<file path="src/rtl/serializer_pkg.sv">
// serializer_pkg: shared state encoding and helpers for the sample scheduler.
`default_nettype none

package serializer_pkg;

  typedef enum logic [1:0] {
    IDLE  = 2'd0,
    LOAD  = 2'd1,
    SHIFT = 2'd2,
    GAP   = 2'd3
  } sched_state_t;

  localparam int DEFAULT_WORD_LENGTH = 16;

  function automatic int calc_div(input int sys, input int samp);
    return sys / samp;
  endfunction

endpackage

`default_nettype wire

</file>
<file path="src/rtl/sample_fifo.sv">
// sample_fifo: small power-of-two sample buffer with extra-bit pointer wrap.
`default_nettype none

module sample_fifo #(
  parameter int WORD_LENGTH = 16,
  parameter int FIFO_DEPTH  = 4
) (
  input  logic                          clk,
  input  logic                          rst_n,
  input  logic                          push,
  input  logic                          pop,
  input  logic [WORD_LENGTH-1:0]        wdata,
  output logic [WORD_LENGTH-1:0]        rdata,
  output logic                          full,
  output logic                          empty,
  output logic [$clog2(FIFO_DEPTH):0]   level
);

  localparam int AW = $clog2(FIFO_DEPTH);

  logic [WORD_LENGTH-1:0] mem [FIFO_DEPTH];
  logic [AW:0]            wr_ptr;
  logic [AW:0]            rd_ptr;
  logic                   do_push;
  logic                   do_pop;

  // A full FIFO never accepts, even when a pop frees a slot this cycle.
  assign do_push = push && !full;
  assign do_pop  = pop && !empty;

  always_ff @(posedge clk) begin
    if (do_push) begin
      mem[wr_ptr[AW-1:0]] <= wdata;
    end
  end

  always_ff @(posedge clk or negedge rst_n) begin
    if (!rst_n) begin
      wr_ptr <= '0;
      rd_ptr <= '0;
    end else begin
      if (do_push) wr_ptr <= wr_ptr + 1'b1;
      if (do_pop)  rd_ptr <= rd_ptr + 1'b1;
    end
  end

  assign empty = (wr_ptr == rd_ptr);
  assign full  = (wr_ptr[AW] != rd_ptr[AW]) && (wr_ptr[AW-1:0] == rd_ptr[AW-1:0]);
  assign level = wr_ptr - rd_ptr;
  assign rdata = mem[rd_ptr[AW-1:0]];

endmodule

`default_nettype wire

</file>
<file path="src/rtl/serializer_scheduler.sv">
// serializer_scheduler: paces buffered audio words into the PWM serializer,
// one word per sample tick, with silence substitution and overrun flagging.
`default_nettype none

module serializer_scheduler
  import serializer_pkg::*;
#(
  parameter int                     WORD_LENGTH        = DEFAULT_WORD_LENGTH,
  parameter int                     SYSTEM_FREQUENCY   = 100000000,
  parameter int                     SAMPLING_FREQUENCY = 1000000,
  parameter int                     FIFO_DEPTH         = 4,
  parameter logic [WORD_LENGTH-1:0] SILENCE_WORD       = '0
) (
  input  logic                         clock_i,
  input  logic                         reset_n_i,
  input  logic                         enable_i,
  input  logic                         sample_valid_i,
  input  logic [WORD_LENGTH-1:0]       sample_i,
  output logic                         sample_ready_o,
  output logic                         ser_enable_o,
  output logic [WORD_LENGTH-1:0]       ser_data_o,
  input  logic                         ser_done_i,
  output logic                         busy_o,
  output logic                         underrun_o,
  output logic                         overrun_o,
  output logic [7:0]                   underrun_count_o,
  output logic [$clog2(FIFO_DEPTH):0]  fill_level_o
);

  localparam int DIV = calc_div(SYSTEM_FREQUENCY, SAMPLING_FREQUENCY);
  localparam int CW  = (DIV > 1) ? $clog2(DIV) : 1;
  localparam logic [CW-1:0] LAST = CW'(DIV - 1);

  generate
    if (DIV < WORD_LENGTH + 4) begin : g_div_check
      $error("serializer_scheduler: DIV too small for one word plus LOAD/GAP overhead");
    end
    if ((FIFO_DEPTH < 2) || ((FIFO_DEPTH & (FIFO_DEPTH - 1)) != 0)) begin : g_depth_check
      $error("serializer_scheduler: FIFO_DEPTH must be a power of two >= 2");
    end
  endgenerate

  logic [CW-1:0]          count;
  logic                   tick;
  sched_state_t           state;
  sched_state_t           next_state;
  logic                   accept_tick;
  logic                   drop_tick;
  logic                   pop;
  logic                   push;
  logic                   fifo_full;
  logic                   fifo_empty;
  logic [WORD_LENGTH-1:0] fifo_head;

  assign sample_ready_o = !fifo_full;
  assign push           = sample_valid_i && !fifo_full;

  sample_fifo #(
    .WORD_LENGTH (WORD_LENGTH),
    .FIFO_DEPTH  (FIFO_DEPTH)
  ) u_fifo (
    .clk   (clock_i),
    .rst_n (reset_n_i),
    .push  (push),
    .pop   (pop),
    .wdata (sample_i),
    .rdata (fifo_head),
    .full  (fifo_full),
    .empty (fifo_empty),
    .level (fill_level_o)
  );

  // Sample-rate divider; parked at zero whenever the scheduler is disabled.
  always_ff @(posedge clock_i or negedge reset_n_i) begin
    if (!reset_n_i) begin
      count <= '0;
      tick  <= 1'b0;
    end else if (!enable_i) begin
      count <= '0;
      tick  <= 1'b0;
    end else begin
      tick  <= (count == LAST);
      count <= (count == LAST) ? '0 : count + CW'(1);
    end
  end

  always_ff @(posedge clock_i or negedge reset_n_i) begin
    if (!reset_n_i) state <= IDLE;
    else            state <= next_state;
  end

  always_comb begin
    next_state  = state;
    accept_tick = 1'b0;
    pop         = 1'b0;
    case (state)
      IDLE: begin
        if (tick) begin
          next_state  = LOAD;
          accept_tick = 1'b1;
          pop         = !fifo_empty;
        end
      end
      LOAD:    next_state = SHIFT;
      SHIFT:   if (ser_done_i) next_state = GAP;
      GAP:     next_state = IDLE;
      default: next_state = IDLE;
    endcase
    drop_tick = tick && (state != IDLE);
  end

  always_ff @(posedge clock_i or negedge reset_n_i) begin
    if (!reset_n_i) begin
      ser_enable_o     <= 1'b0;
      ser_data_o       <= '0;
      busy_o           <= 1'b0;
      underrun_o       <= 1'b0;
      overrun_o        <= 1'b0;
      underrun_count_o <= '0;
    end else begin
      ser_enable_o <= (next_state == SHIFT);
      busy_o       <= (next_state != IDLE);
      underrun_o   <= accept_tick && fifo_empty;
      overrun_o    <= drop_tick;
      if (accept_tick) begin
        ser_data_o <= fifo_empty ? SILENCE_WORD : fifo_head;
      end
      if (accept_tick && fifo_empty && (underrun_count_o != 8'hFF)) begin
        underrun_count_o <= underrun_count_o + 8'd1;
      end
    end
  end

endmodule

`default_nettype wire

</file>
<file path="config.mk">
export PLATFORM = ihp-sg13g2
export DESIGN_NAME = serializer_scheduler
export DESIGN_NICKNAME = d
export VERILOG_FILES = /design/src/rtl/serializer_pkg.sv /design/src/rtl/sample_fifo.sv /design/src/rtl/serializer_scheduler.sv
export SDC_FILE = /design/constraint.sdc
export NUM_CORES = 1
export LEC_CHECK = 0
export ABC_AREA = 1
export BUFFER_PORTS_ARGS = -buffer_cell sg13g2_buf_2
export CAP_MARGIN = 0
export CORE_MARGIN = 20
export CORE_UTILIZATION = 59
export CTS_BUF_LIST = sg13g2_buf_16
export DETAILED_ROUTE_END_ITERATION = 16
export PLACE_DENSITY = 0.82
export SYNTH_ARGS = -nofsm -noshare
export SYNTH_HDL_FRONTEND = slang
export SYNTH_HIERARCHICAL = 1
export SYNTH_SLANG_ARGS = --single-unit
export TNS_END_PERCENT = 20
</file>
<file path="constraint.sdc">
create_clock -name clock_i -period 1.9 [get_ports clock_i]
set_clock_uncertainty 0.15 [all_clocks]
set_input_delay 0.095 -clock clock_i [delete_from_list [all_inputs] [get_ports clock_i]]
set_output_delay 0.095 -clock clock_i [all_outputs]
set_load 0.02 [all_outputs]
</file>
==> results of run 1 <==
-- area by class of cell --
class,count,share of cell area
inverters,38,0.0179
repair buffers,137,0.109
flip-flops and latches,108,0.455
clock inverters,4,0.00187
tie cells,64,0.0399
clock buffers,17,0.0663
multi-input cells,393,0.311
-- cell families after synthesis --
logic type	Yosys count
AND/OR/NAND/NOR	301
flip-flops	108
AO/OA/AOI/OAI	78
buffers and inverters	78
XOR/XNOR	14
other	1
-- cell usage in the layout (no fill, tap or decap) --
cell           instances
nand3b_1               2
xor2_1                 5
nand2b_1               2
nor4_1                 1
o21ai_1               57
inv_2                  1
dlygate4sd3_1         19
and2_1                 2
buf_16                17
nor2b_2                1
nor3_2                 1
dfrbpq_1             108
a22oi_1               16
nor3_1                 4
nand4_1               65
a21oi_1                5
nor2_1                24
tiehi                 64
nor2_2                 3
xnor2_1                9
nand2_2               42
nand2_1              127
nand3_1               20
nor2b_1                7
inv_1                 41
buf_1                 63
buf_2                 55
-- metal layers --
metal,up-vias,GRT usage,routed length (um)
Metal5,-,0,0
Metal4,0,0.00129,862
Metal3,159,0.130,7750
Metal2,2111,0.241,9890
Metal1,2334,-,-
-- path summary, 6_finish.rpt --
kind                                     to  slack (ns)  depth (start not counted)
max in group asynchronous  u_fifo/wr_ptr[0]        0.73                          4
min reg2reg                        count[0]        0.13                          1
min in group asynchronous          count[0]        0.33                          2
max reg2reg                u_fifo/mem[2][2]        0.18                          8
min                                count[0]        0.13                          1
max                        u_fifo/mem[2][2]        0.18                          8
-- what timing repair did --
action,in CTS,in global routing
hold endpoints to repair,78,0
hold buffers,19,0
resized for setup,0,1
setup endpoints to repair,0,1
-- power by group --
group	switching [mW]	internal [mW]	total (mW)
sequential	0.294	4.03	4.33
clock	0.631	1.30	1.93
combinational	0.906	0.566	1.47
total	1.83	5.89	7.73
-- registers in the layout, summed over array words and instances, names as in the netlist, 2 cells and up --
| register | flops |
|---|---|
| u_fifo/rd_ptr | 3 |
| u_fifo/wr_ptr | 3 |
| underrun_count_o | 8 |
| state | 2 |
| ser_data_o | 16 |
| count | 7 |
| u_fifo/mem | 64 |
==> results.json, run 1 <==
{
  "status": "complete, but fails checks",
  "failed_checks": "max-fanout violations",
  "root_buffer": "buf_16",
  "synth_comb_area_leader": "simple AND/OR/NAND/NOR gates",
  "dp_cells": 721,
  "period_minus_slack_ns": 1.72,
  "path_cells": "xnor2_1, nand3_1, buf_1, buf_1, buf_1, buf_1, nand4_1, nand2_1",
  "dp_hpwl_mm": 14.0,
  "antenna_found_initial": 0,
  "synthXorXnorAreaFrac": 0.0209,
  "tns_ns": 0,
  "drt_pre_antenna_iters": 4,
  "final_core_util": 0.731,
  "grt.overflow.total": 0,
  "hold_ws_ns": 0.127,
  "grt_max_degree": 17,
  "final.setup.worst_slack_ns": 0.178,
  "maxCapViolations": 0,
  "synthCells": 580,
  "fin_total_pwr_mw": 7.73,
  "antenna_left": 0,
  "synth_area_per_cell_um2": 16.7,
  "final_area_um2": 11600,
  "cp_data_required_time_ns": 1.84,
  "finalCritPeriodShare": 0.906,
  "grt_pass1_wl_mm": 29.4,
  "maxSlewViolCount": 0,
  "grt_usage": 0.0896,
  "tightest_slew_ns": 0.297,
  "yosysTopAreaCell": "dfrbpq_1",
  "num_vias": 4604,
  "startpoint": "u_fifo/wr_ptr[1]",
  "yosys-mux-area-fraction": 0,
  "ys_ff_latch": 108,
  "gp_congestion": 0.500,
  "ff_latch_area_um2": 5290,
  "taps": 0,
  "worstSetupEndpointType": "flip-flop",
  "post-cts-setup-buffer-count": 0,
  "cts_max_level": 4,
  "core_region_area_um2": 15900,
  "grt_pass1_vias": 4563,
  "critPathLaunchType": "flip-flop",
  "layout-drive-gt1-share": 0.158,
  "synth.distinct_cells": 27,
  "rsz0062_at_grt": "false",
  "io_buffers": 52,
  "yosys_most_used_dff": "dfrbpq_1",
  "yosys.area_share.simple": 0.275,
  "path_max_fanout": 8,
  "slowest_stage": "dfrbpq_1",
  "clk_pin_slew_worst_paths_ns": 0.03,
  "rows": 33,
  "finalHoldViolCount": 0,
  "power_density_nw_per_um2": 664,
  "critPathMaxStageDelay_ns": 0.26,
  "ys_seq_area_frac": 0.545,
  "fp.dieH_um": 168,
  "worst-path-buf-inv": 4,
  "finalSetupViolCount": 0,
  "die_w_um": 168,
  "ir_worst_vdd_mv": 8.92,
  "crit_top_cell": "buf_1",
  "fin_cells": 761,
  "synth_commonest_cells": "nand2_1, dfrbpq_1, nand4_1, o21ai_1, nand2_2",
  "clock_latency_ns": 0.22,
  "critPathKind": "reg2reg",
  "drv_fanout": 1,
  "cp_data_arrival_time_ns": 1.67,
  "wl_per_cell_um": 24.3,
  "fillers": 700,
  "clockBufferDepth": 2,
  "max_clock_freq_mhz": 581,
  "numCtsBuffers": 17,
  "cts.sinks": 108,
  "dieArea_um2": 28300,
  "vias_per_cell": 6.05,
  "worstHoldStart": "count[0]",
  "route.detailed.drc": 0,
  "initial_core_util": 0.610,
  "pin_count": 53,
  "placed_area_um2": 10500,
  "final_nets": 780,
  "reg2reg_from": "u_fifo/wr_ptr[1]",
  "hold_class": "reg2reg",
  "area_delta_synth_final_pct": 19.9,
  "synth-compound-area-share": 0.0758,
  "synthTopCellsByArea": "dfrbpq_1, nand2_1, nand4_1, o21ai_1, nand2_2",
  "multi_input_area_um2": 3620,
  "drt_iter0_markers": 318,
  "ys.warnings.count": 4,
  "cp_top_family": "buffers and inverters",
  "num_antenna_cells": 0,
  "slew_headroom": 0.882,
  "yosysMostFrequentCell": "nand2_1",
  "wl_mm": 18.5,
  "leakagePower_nw": 346,
  "synth_top_area_frac": 0.545,
  "pre_cts_ws_ns": 0.217,
  "netlist_area_um2": 9710,
  "cts_tree": "built"
}
Note: power is estimated with default switching activity, not from simulation.
==> run 2, diff against run 1 <==
--- a/config.mk
+++ b/config.mk
@@ -9,12 +9,11 @@
 export BUFFER_PORTS_ARGS = -buffer_cell sg13g2_buf_2
 export CAP_MARGIN = 0
 export CORE_MARGIN = 20
-export CORE_UTILIZATION = 59
+export CORE_UTILIZATION = 58
 export CTS_BUF_LIST = sg13g2_buf_16
 export DETAILED_ROUTE_END_ITERATION = 16
-export PLACE_DENSITY = 0.82
+export PLACE_DENSITY = 0.81
 export SYNTH_ARGS = -nofsm -noshare
 export SYNTH_HDL_FRONTEND = slang
-export SYNTH_HIERARCHICAL = 1
 export SYNTH_SLANG_ARGS = --single-unit
 export TNS_END_PERCENT = 20
==> results.json, run 2 <==
{
  "taps": 0,
  "grt_pass1_wl_mm": 27.7,
  "finalCritPeriodShare": 0.887,
  "ys_seq_area_frac": 0.577,
  "critPathKind": "reg2reg",
  "yosysMostFrequentCell": "nand2_1",
  "max_clock_freq_mhz": 593,
  "layout-drive-gt1-share": 0.105,
  "yosysTopAreaCell": "dfrbpq_1",
  "reg2reg_depth": 7,
  "finalSetupViolCount": 0,
  "fillers": 642,
  "yosys_most_used_dff": "dfrbpq_1",
  "maxCapViolations": 0,
  "worstHoldEndpoint": "count[0]",
  "worstHoldStart": "count[0]",
  "slew_headroom": 0.807,
  "grt_usage": 0.0860,
  "synth_area_per_cell_um2": 16.2,
  "cp_data_required_time_ns": 1.83,
  "dp_hpwl_mm": 12.9,
  "synth_commonest_cells": "nand2_1, dfrbpq_1, o21ai_1, inv_1, nand3_1",
  "io_buffers": 52,
  "cts_tree": "built",
  "cts_max_level": 4,
  "path_cells": "xor2_1, nand3_1, nand3_1, buf_1, buf_1, nand2_1, o21ai_1",
  "cp_data_arrival_time_ns": 1.61,
  "ir_worst_vdd_mv": 10.8,
  "status": "complete, but fails checks",
  "antenna_found_initial": 0,
  "wl_per_cell_um": 23.3,
  "antenna_left": 0,
  "hold_depth": 1,
  "wl_mm": 17.2,
  "ctsResizeCount": 0,
  "final_cell_mix": "nand2_1, dfrbpq_1, o21ai_1, inv_1, tiehi",
  "num_antenna_cells": 0,
  "dp_cells": 695,
  "synthCells": 567,
  "pin_count": 53,
  "final_nets": 755,
  "path_max_fanout": 8,
  "failed_checks": "max-fanout violations",
  "numCtsBuffers": 17,
  "root_buffer": "buf_16",
  "num_vias": 4168,
  "core_region_area_um2": 15200,
  "clockBufferDepth": 2,
  "rrSetupSlack_ns": 0.21,
  "multi_input_area_um2": 3080,
  "rsz0062_at_grt": "false",
  "critPathMaxStageDelay_ns": 0.27,
  "hold_class": "reg2reg",
  "ff_latch_area_um2": 5290,
  "reg2reg_from": "u_fifo.wr_ptr[2]",
  "leakagePower_nw": 328,
  "ys_ff_latch": 108,
  "initial_core_util": 0.605,
  "fin_total_pwr_mw": 7.47,
  "worstSetupEndpointType": "flip-flop",
  "fp.dieH_um": 166,
  "final.setup.worst_slack_ns": 0.214,
  "netlist_area_um2": 9170,
  "clk_pin_slew_worst_paths_ns": 0.03,
  "startpoint": "u_fifo.wr_ptr[2]",
  "gp_congestion": 0.513,
  "fin_cells": 736,
  "drt_iter0_markers": 259,
  "vias_per_cell": 5.66,
  "pre_cts_ws_ns": 0.296,
  "dieArea_um2": 27500,
  "synth_top_area_frac": 0.577,
  "ys.warnings.count": 1,
  "clock_latency_ns": 0.21,
  "die_w_um": 166,
  "cts.sinks": 108,
  "finalHoldViolCount": 0,
  "area_delta_synth_final_pct": 21.6,
  "route.detailed.drc": 0,
  "rows": 32,
  "period_minus_slack_ns": 1.69,
  "final_common_cell": "nand2_1",
  "largest_reg_flops": 64,
  "grt.overflow.total": 0,
  "tightest_slew_ns": 0.483,
  "drv_fanout": 1,
  "power_density_nw_per_um2": 670,
  "tns_ns": 0,
  "timing.rr.end": "u_fifo.mem[1][2]",
  "synthTopCellsByArea": "dfrbpq_1, nand2_1, o21ai_1, nand3_1, inv_1",
  "grt_pass1_vias": 4257,
  "slowest_stage": "nand3_1",
  "synth.distinct_cells": 25,
  "drt_pre_antenna_iters": 4,
  "maxSlewViolCount": 0,
  "grt_max_degree": 17,
  "critPathLaunchType": "flip-flop"
}
==> run 2: cell types whose count changed after synthesis, moves of 3 or more <==
cell,delta
nor2b_1,-3
nand4_1,-63
buf_2,+7
nor3_1,+3
o21ai_1,+26
buf_4,-4
buf_16,-4
nand3_1,+26
buf_8,+3
nand2_1,+14
buf_1,-9
inv_1,+31
nand2_2,-40
==> run 2: metrics by stage <==
step | area, um^2 | util | hold slack [ns]
4_1_cts | 11100 | 0.736 | 0.126
2_1_floorplan | 9630 | - | 0.0363
3_5_place_dp | 10000 | 0.662 | 0.118
5_1_grt | 11100 | 0.736 | 0.144
6_report | 11100 | 0.736 | 0.123
3_3_place_gp | 10000 | 0.662 | 0.108
==> run 2: worst max path at each step <==
stage                     depth (start not counted)  slack [ns]                   to
after floorplan                                   9        0.64  underrun_count_o[5]
after global placement                            7        0.39     u_fifo.mem[1][2]
after detailed placement                          7        0.30     u_fifo.mem[1][2]
after CTS                                         7        0.24     u_fifo.mem[1][2]
after global routing                              7         0.1     u_fifo.mem[1][2]
final                                             7        0.21     u_fifo.mem[1][2]
==> run 2: cell families after synthesis <==
kind of cell / after synthesis / share of synthesized area
compound gates: 102 / 0.104
xor+xnor: 15 / 0.0237
buf+inv: 101 / 0.0863
flops: 108 / 0.577
other cells: 1 / 0.000792
simple gates: 240 / 0.208
==> run 2: power breakdown <==
part / total, mW / internal (mW) / switching [mW]
clock network: 1.92 / 1.30 / 0.627
logic: 1.23 / 0.466 / 0.768
registers: 4.31 / 4.05 / 0.253
==> run 2: what timing repair did <==
item | in CTS | in global routing
setup buffers | 0 | 0
hold buffers | 20 | 0
hold endpoints to repair | 76 | 0
==> run 2: area by class of cell <==
class,instances,share of cell area
clock buffers,17,0.0692
clock inverters,4,0.00195
inverters,68,0.0332
multi-input cells,357,0.276
flip-flops and latches,108,0.475
tie cells,64,0.0417
repair buffers,118,0.103
==> run 2: layer usage <==
layer   vias up  GRT usage  wire [um]
Metal2     1850      0.228       9130
Metal1     2179          -          -
Metal5        -          0         20
Metal3      137      0.127       7240
Metal4        2   0.000812        789
==> run 2: critical path: cells and delay by family (launching register included) <==
kind            cells  cell delay (ns)
flops               1             0.20
buf+inv             2             0.36
xor+xnor            1             0.22
compound gates      1             0.04
simple gates        3             0.58
==> run 3, diff against run 2 <==
--- a/config.mk
+++ b/config.mk
@@ -12,6 +12,7 @@
 export CORE_UTILIZATION = 58
 export CTS_BUF_LIST = sg13g2_buf_16
 export DETAILED_ROUTE_END_ITERATION = 16
+export MAX_ROUTING_LAYER = Metal4
 export PLACE_DENSITY = 0.81
 export SYNTH_ARGS = -nofsm -noshare
 export SYNTH_HDL_FRONTEND = slang
==> results.json, run 3 (synthesis gave the netlist of run 2 again) <==
{
  "status": "complete, but fails checks",
  "failed_checks": "max-fanout violations",
  "vias_per_cell": 5.65,
  "worst-path-buf-inv": 2,
  "antenna_left": 0,
  "grt_max_degree": 17,
  "grt.overflow.total": 0,
  "period_minus_slack_ns": 1.70,
  "wl_per_cell_um": 23.3,
  "route.detailed.drc": 0,
  "final.setup.worst_slack_ns": 0.199,
  "cts.sinks": 108,
  "num_antenna_cells": 0,
  "slowest_stage": "nand3_1",
  "taps": 0,
  "tns_ns": 0,
  "post-cts-setup-buffer-count": 0,
  "rsz0062_at_grt": "false",
  "clk_pin_slew_worst_paths_ns": 0.03,
  "finalCritPeriodShare": 0.895,
  "placed_area_um2": 10000,
  "tightest_slew_ns": 0.481,
  "maxCapViolations": 0,
  "pre_cts_ws_ns": 0.296,
  "largest_reg_flops": 64,
  "max_clock_freq_mhz": 588,
  "wl_mm": 17.2,
  "slew_headroom": 0.808,
  "cp_data_arrival_time_ns": 1.63,
  "worstHoldStart": "count[0]",
  "cts_tree": "built",
  "maxSlewViolCount": 0,
  "rows": 32,
  "drt_iter0_markers": 249,
  "layout-drive-gt1-share": 0.105,
  "critPathMaxStageDelay_ns": 0.27,
  "path_max_fanout": 8,
  "cts_hold_buf": 20,
  "cp_data_required_time_ns": 1.83,
  "final_nets": 755,
  "hold_class": "reg2reg",
  "area_delta_synth_final_pct": 21.6,
  "cts_max_level": 4,
  "startpoint": "u_fifo.wr_ptr[2]",
  "finalHoldViolCount": 0,
  "dp_hpwl_mm": 12.9,
  "fin_cells": 736,
  "leakagePower_nw": 328,
  "gp_congestion": 0.636,
  "dieArea_um2": 27500,
  "final_core_util": 0.736,
  "finalSetupViolCount": 0,
  "cp_top_family": "simple AND/OR/NAND/NOR gates",
  "clockBufferDepth": 2,
  "numCtsBuffers": 17,
  "fp.dieH_um": 166,
  "path_cells": "xor2_1, nand3_1, nand3_1, buf_1, buf_1, nand2_1, o21ai_1",
  "critPathLaunchType": "flip-flop",
  "dp_cells": 695,
  "reg2reg_from": "u_fifo.wr_ptr[2]",
  "clock_latency_ns": 0.21,
  "ctsResizeCount": 0,
  "initial_core_util": 0.605,
  "drt_pre_antenna_iters": 5,
  "core_region_area_um2": 15200,
  "grt_pass1_vias": 4252,
  "grt_usage": 0.120,
  "fillers": 642,
  "final_cell_mix": "nand2_1, dfrbpq_1, o21ai_1, inv_1, tiehi",
  "final_common_cell": "nand2_1",
  "critPathKind": "reg2reg",
  "root_buffer": "buf_16",
  "final_area_um2": 11100,
  "drv_fanout": 1,
  "io_buffers": 52,
  "die_w_um": 166,
  "grt_pass1_wl_mm": 27.8,
  "ir_worst_vdd_mv": 10.9,
  "num_vias": 4161,
  "power_density_nw_per_um2": 670,
  "pin_count": 53,
  "worstSetupEndpointType": "flip-flop",
  "antenna_found_initial": 0
}
run 3: cell counts in the layout (fill, tap and decap cells not counted):
Identical to the previous run, type by type.
run 3: final timing paths:
kind / end / slack, ns / cells after the start
max in group asynchronous: ser_data_o[8] / 0.80 / 4
max: u_fifo.mem[1][2] / 0.20 / 7
min: count[0] / 0.12 / 1
min reg2reg: count[0] / 0.12 / 1
max reg2reg: u_fifo.mem[1][2] / 0.20 / 7
min in group asynchronous: underrun_count_o[1] / 0.30 / 2
run 3: final cells by class:
type / instances / area (um^2) / share of cell area
inverters: 68 / 370 / 0.0332
clock buffers: 17 / 771 / 0.0692
tie cells: 64 / 464 / 0.0417
repair buffers: 118 / 1150 / 0.103
multi-input cells: 357 / 3080 / 0.276
clock inverters: 4 / 21.8 / 0.00195
flip-flops and latches: 108 / 5290 / 0.475
run 3: through the flow:
step | power (mW) | hold WS [ns]
2_1_floorplan | 5.15 | 0.0363
3_3_place_gp | 5.41 | 0.108
3_5_place_dp | 5.50 | 0.118
4_1_cts | 7.47 | 0.126
5_1_grt | 7.75 | 0.144
6_report | 7.46 | 0.122
run 3: per-layer routing:
| metal | wire (um) | up-vias | track usage | part of all wire |
|---|---|---|---|---|
| Metal3 | 7200 | 142 | 0.126 | 0.42 |
| Metal4 | 707 | 0 | 0.00146 | 0.041 |
| Metal2 | 9280 | 1842 | 0.229 | 0.54 |
| Metal5 | 0 | - | - | 0 |
| Metal1 | - | 2177 | - | - |
run 3: worst reg2reg max path, stage delays in order, from the launching register on:
cell      delay [ns]
dfrbpq_1        0.20
xor2_1          0.22
nand3_1         0.27
nand3_1         0.25
buf_1           0.20
buf_1           0.16
nand2_1         0.07
o21ai_1         0.04
run 3: where the power goes:
group | switching [mW] | internal, mW | total (mW)
Sequential | 0.254 | 4.05 | 4.31
Combinational | 0.768 | 0.466 | 1.23
Clock | 0.624 | 1.30 | 1.92
Total | 1.65 | 5.82 | 7.46
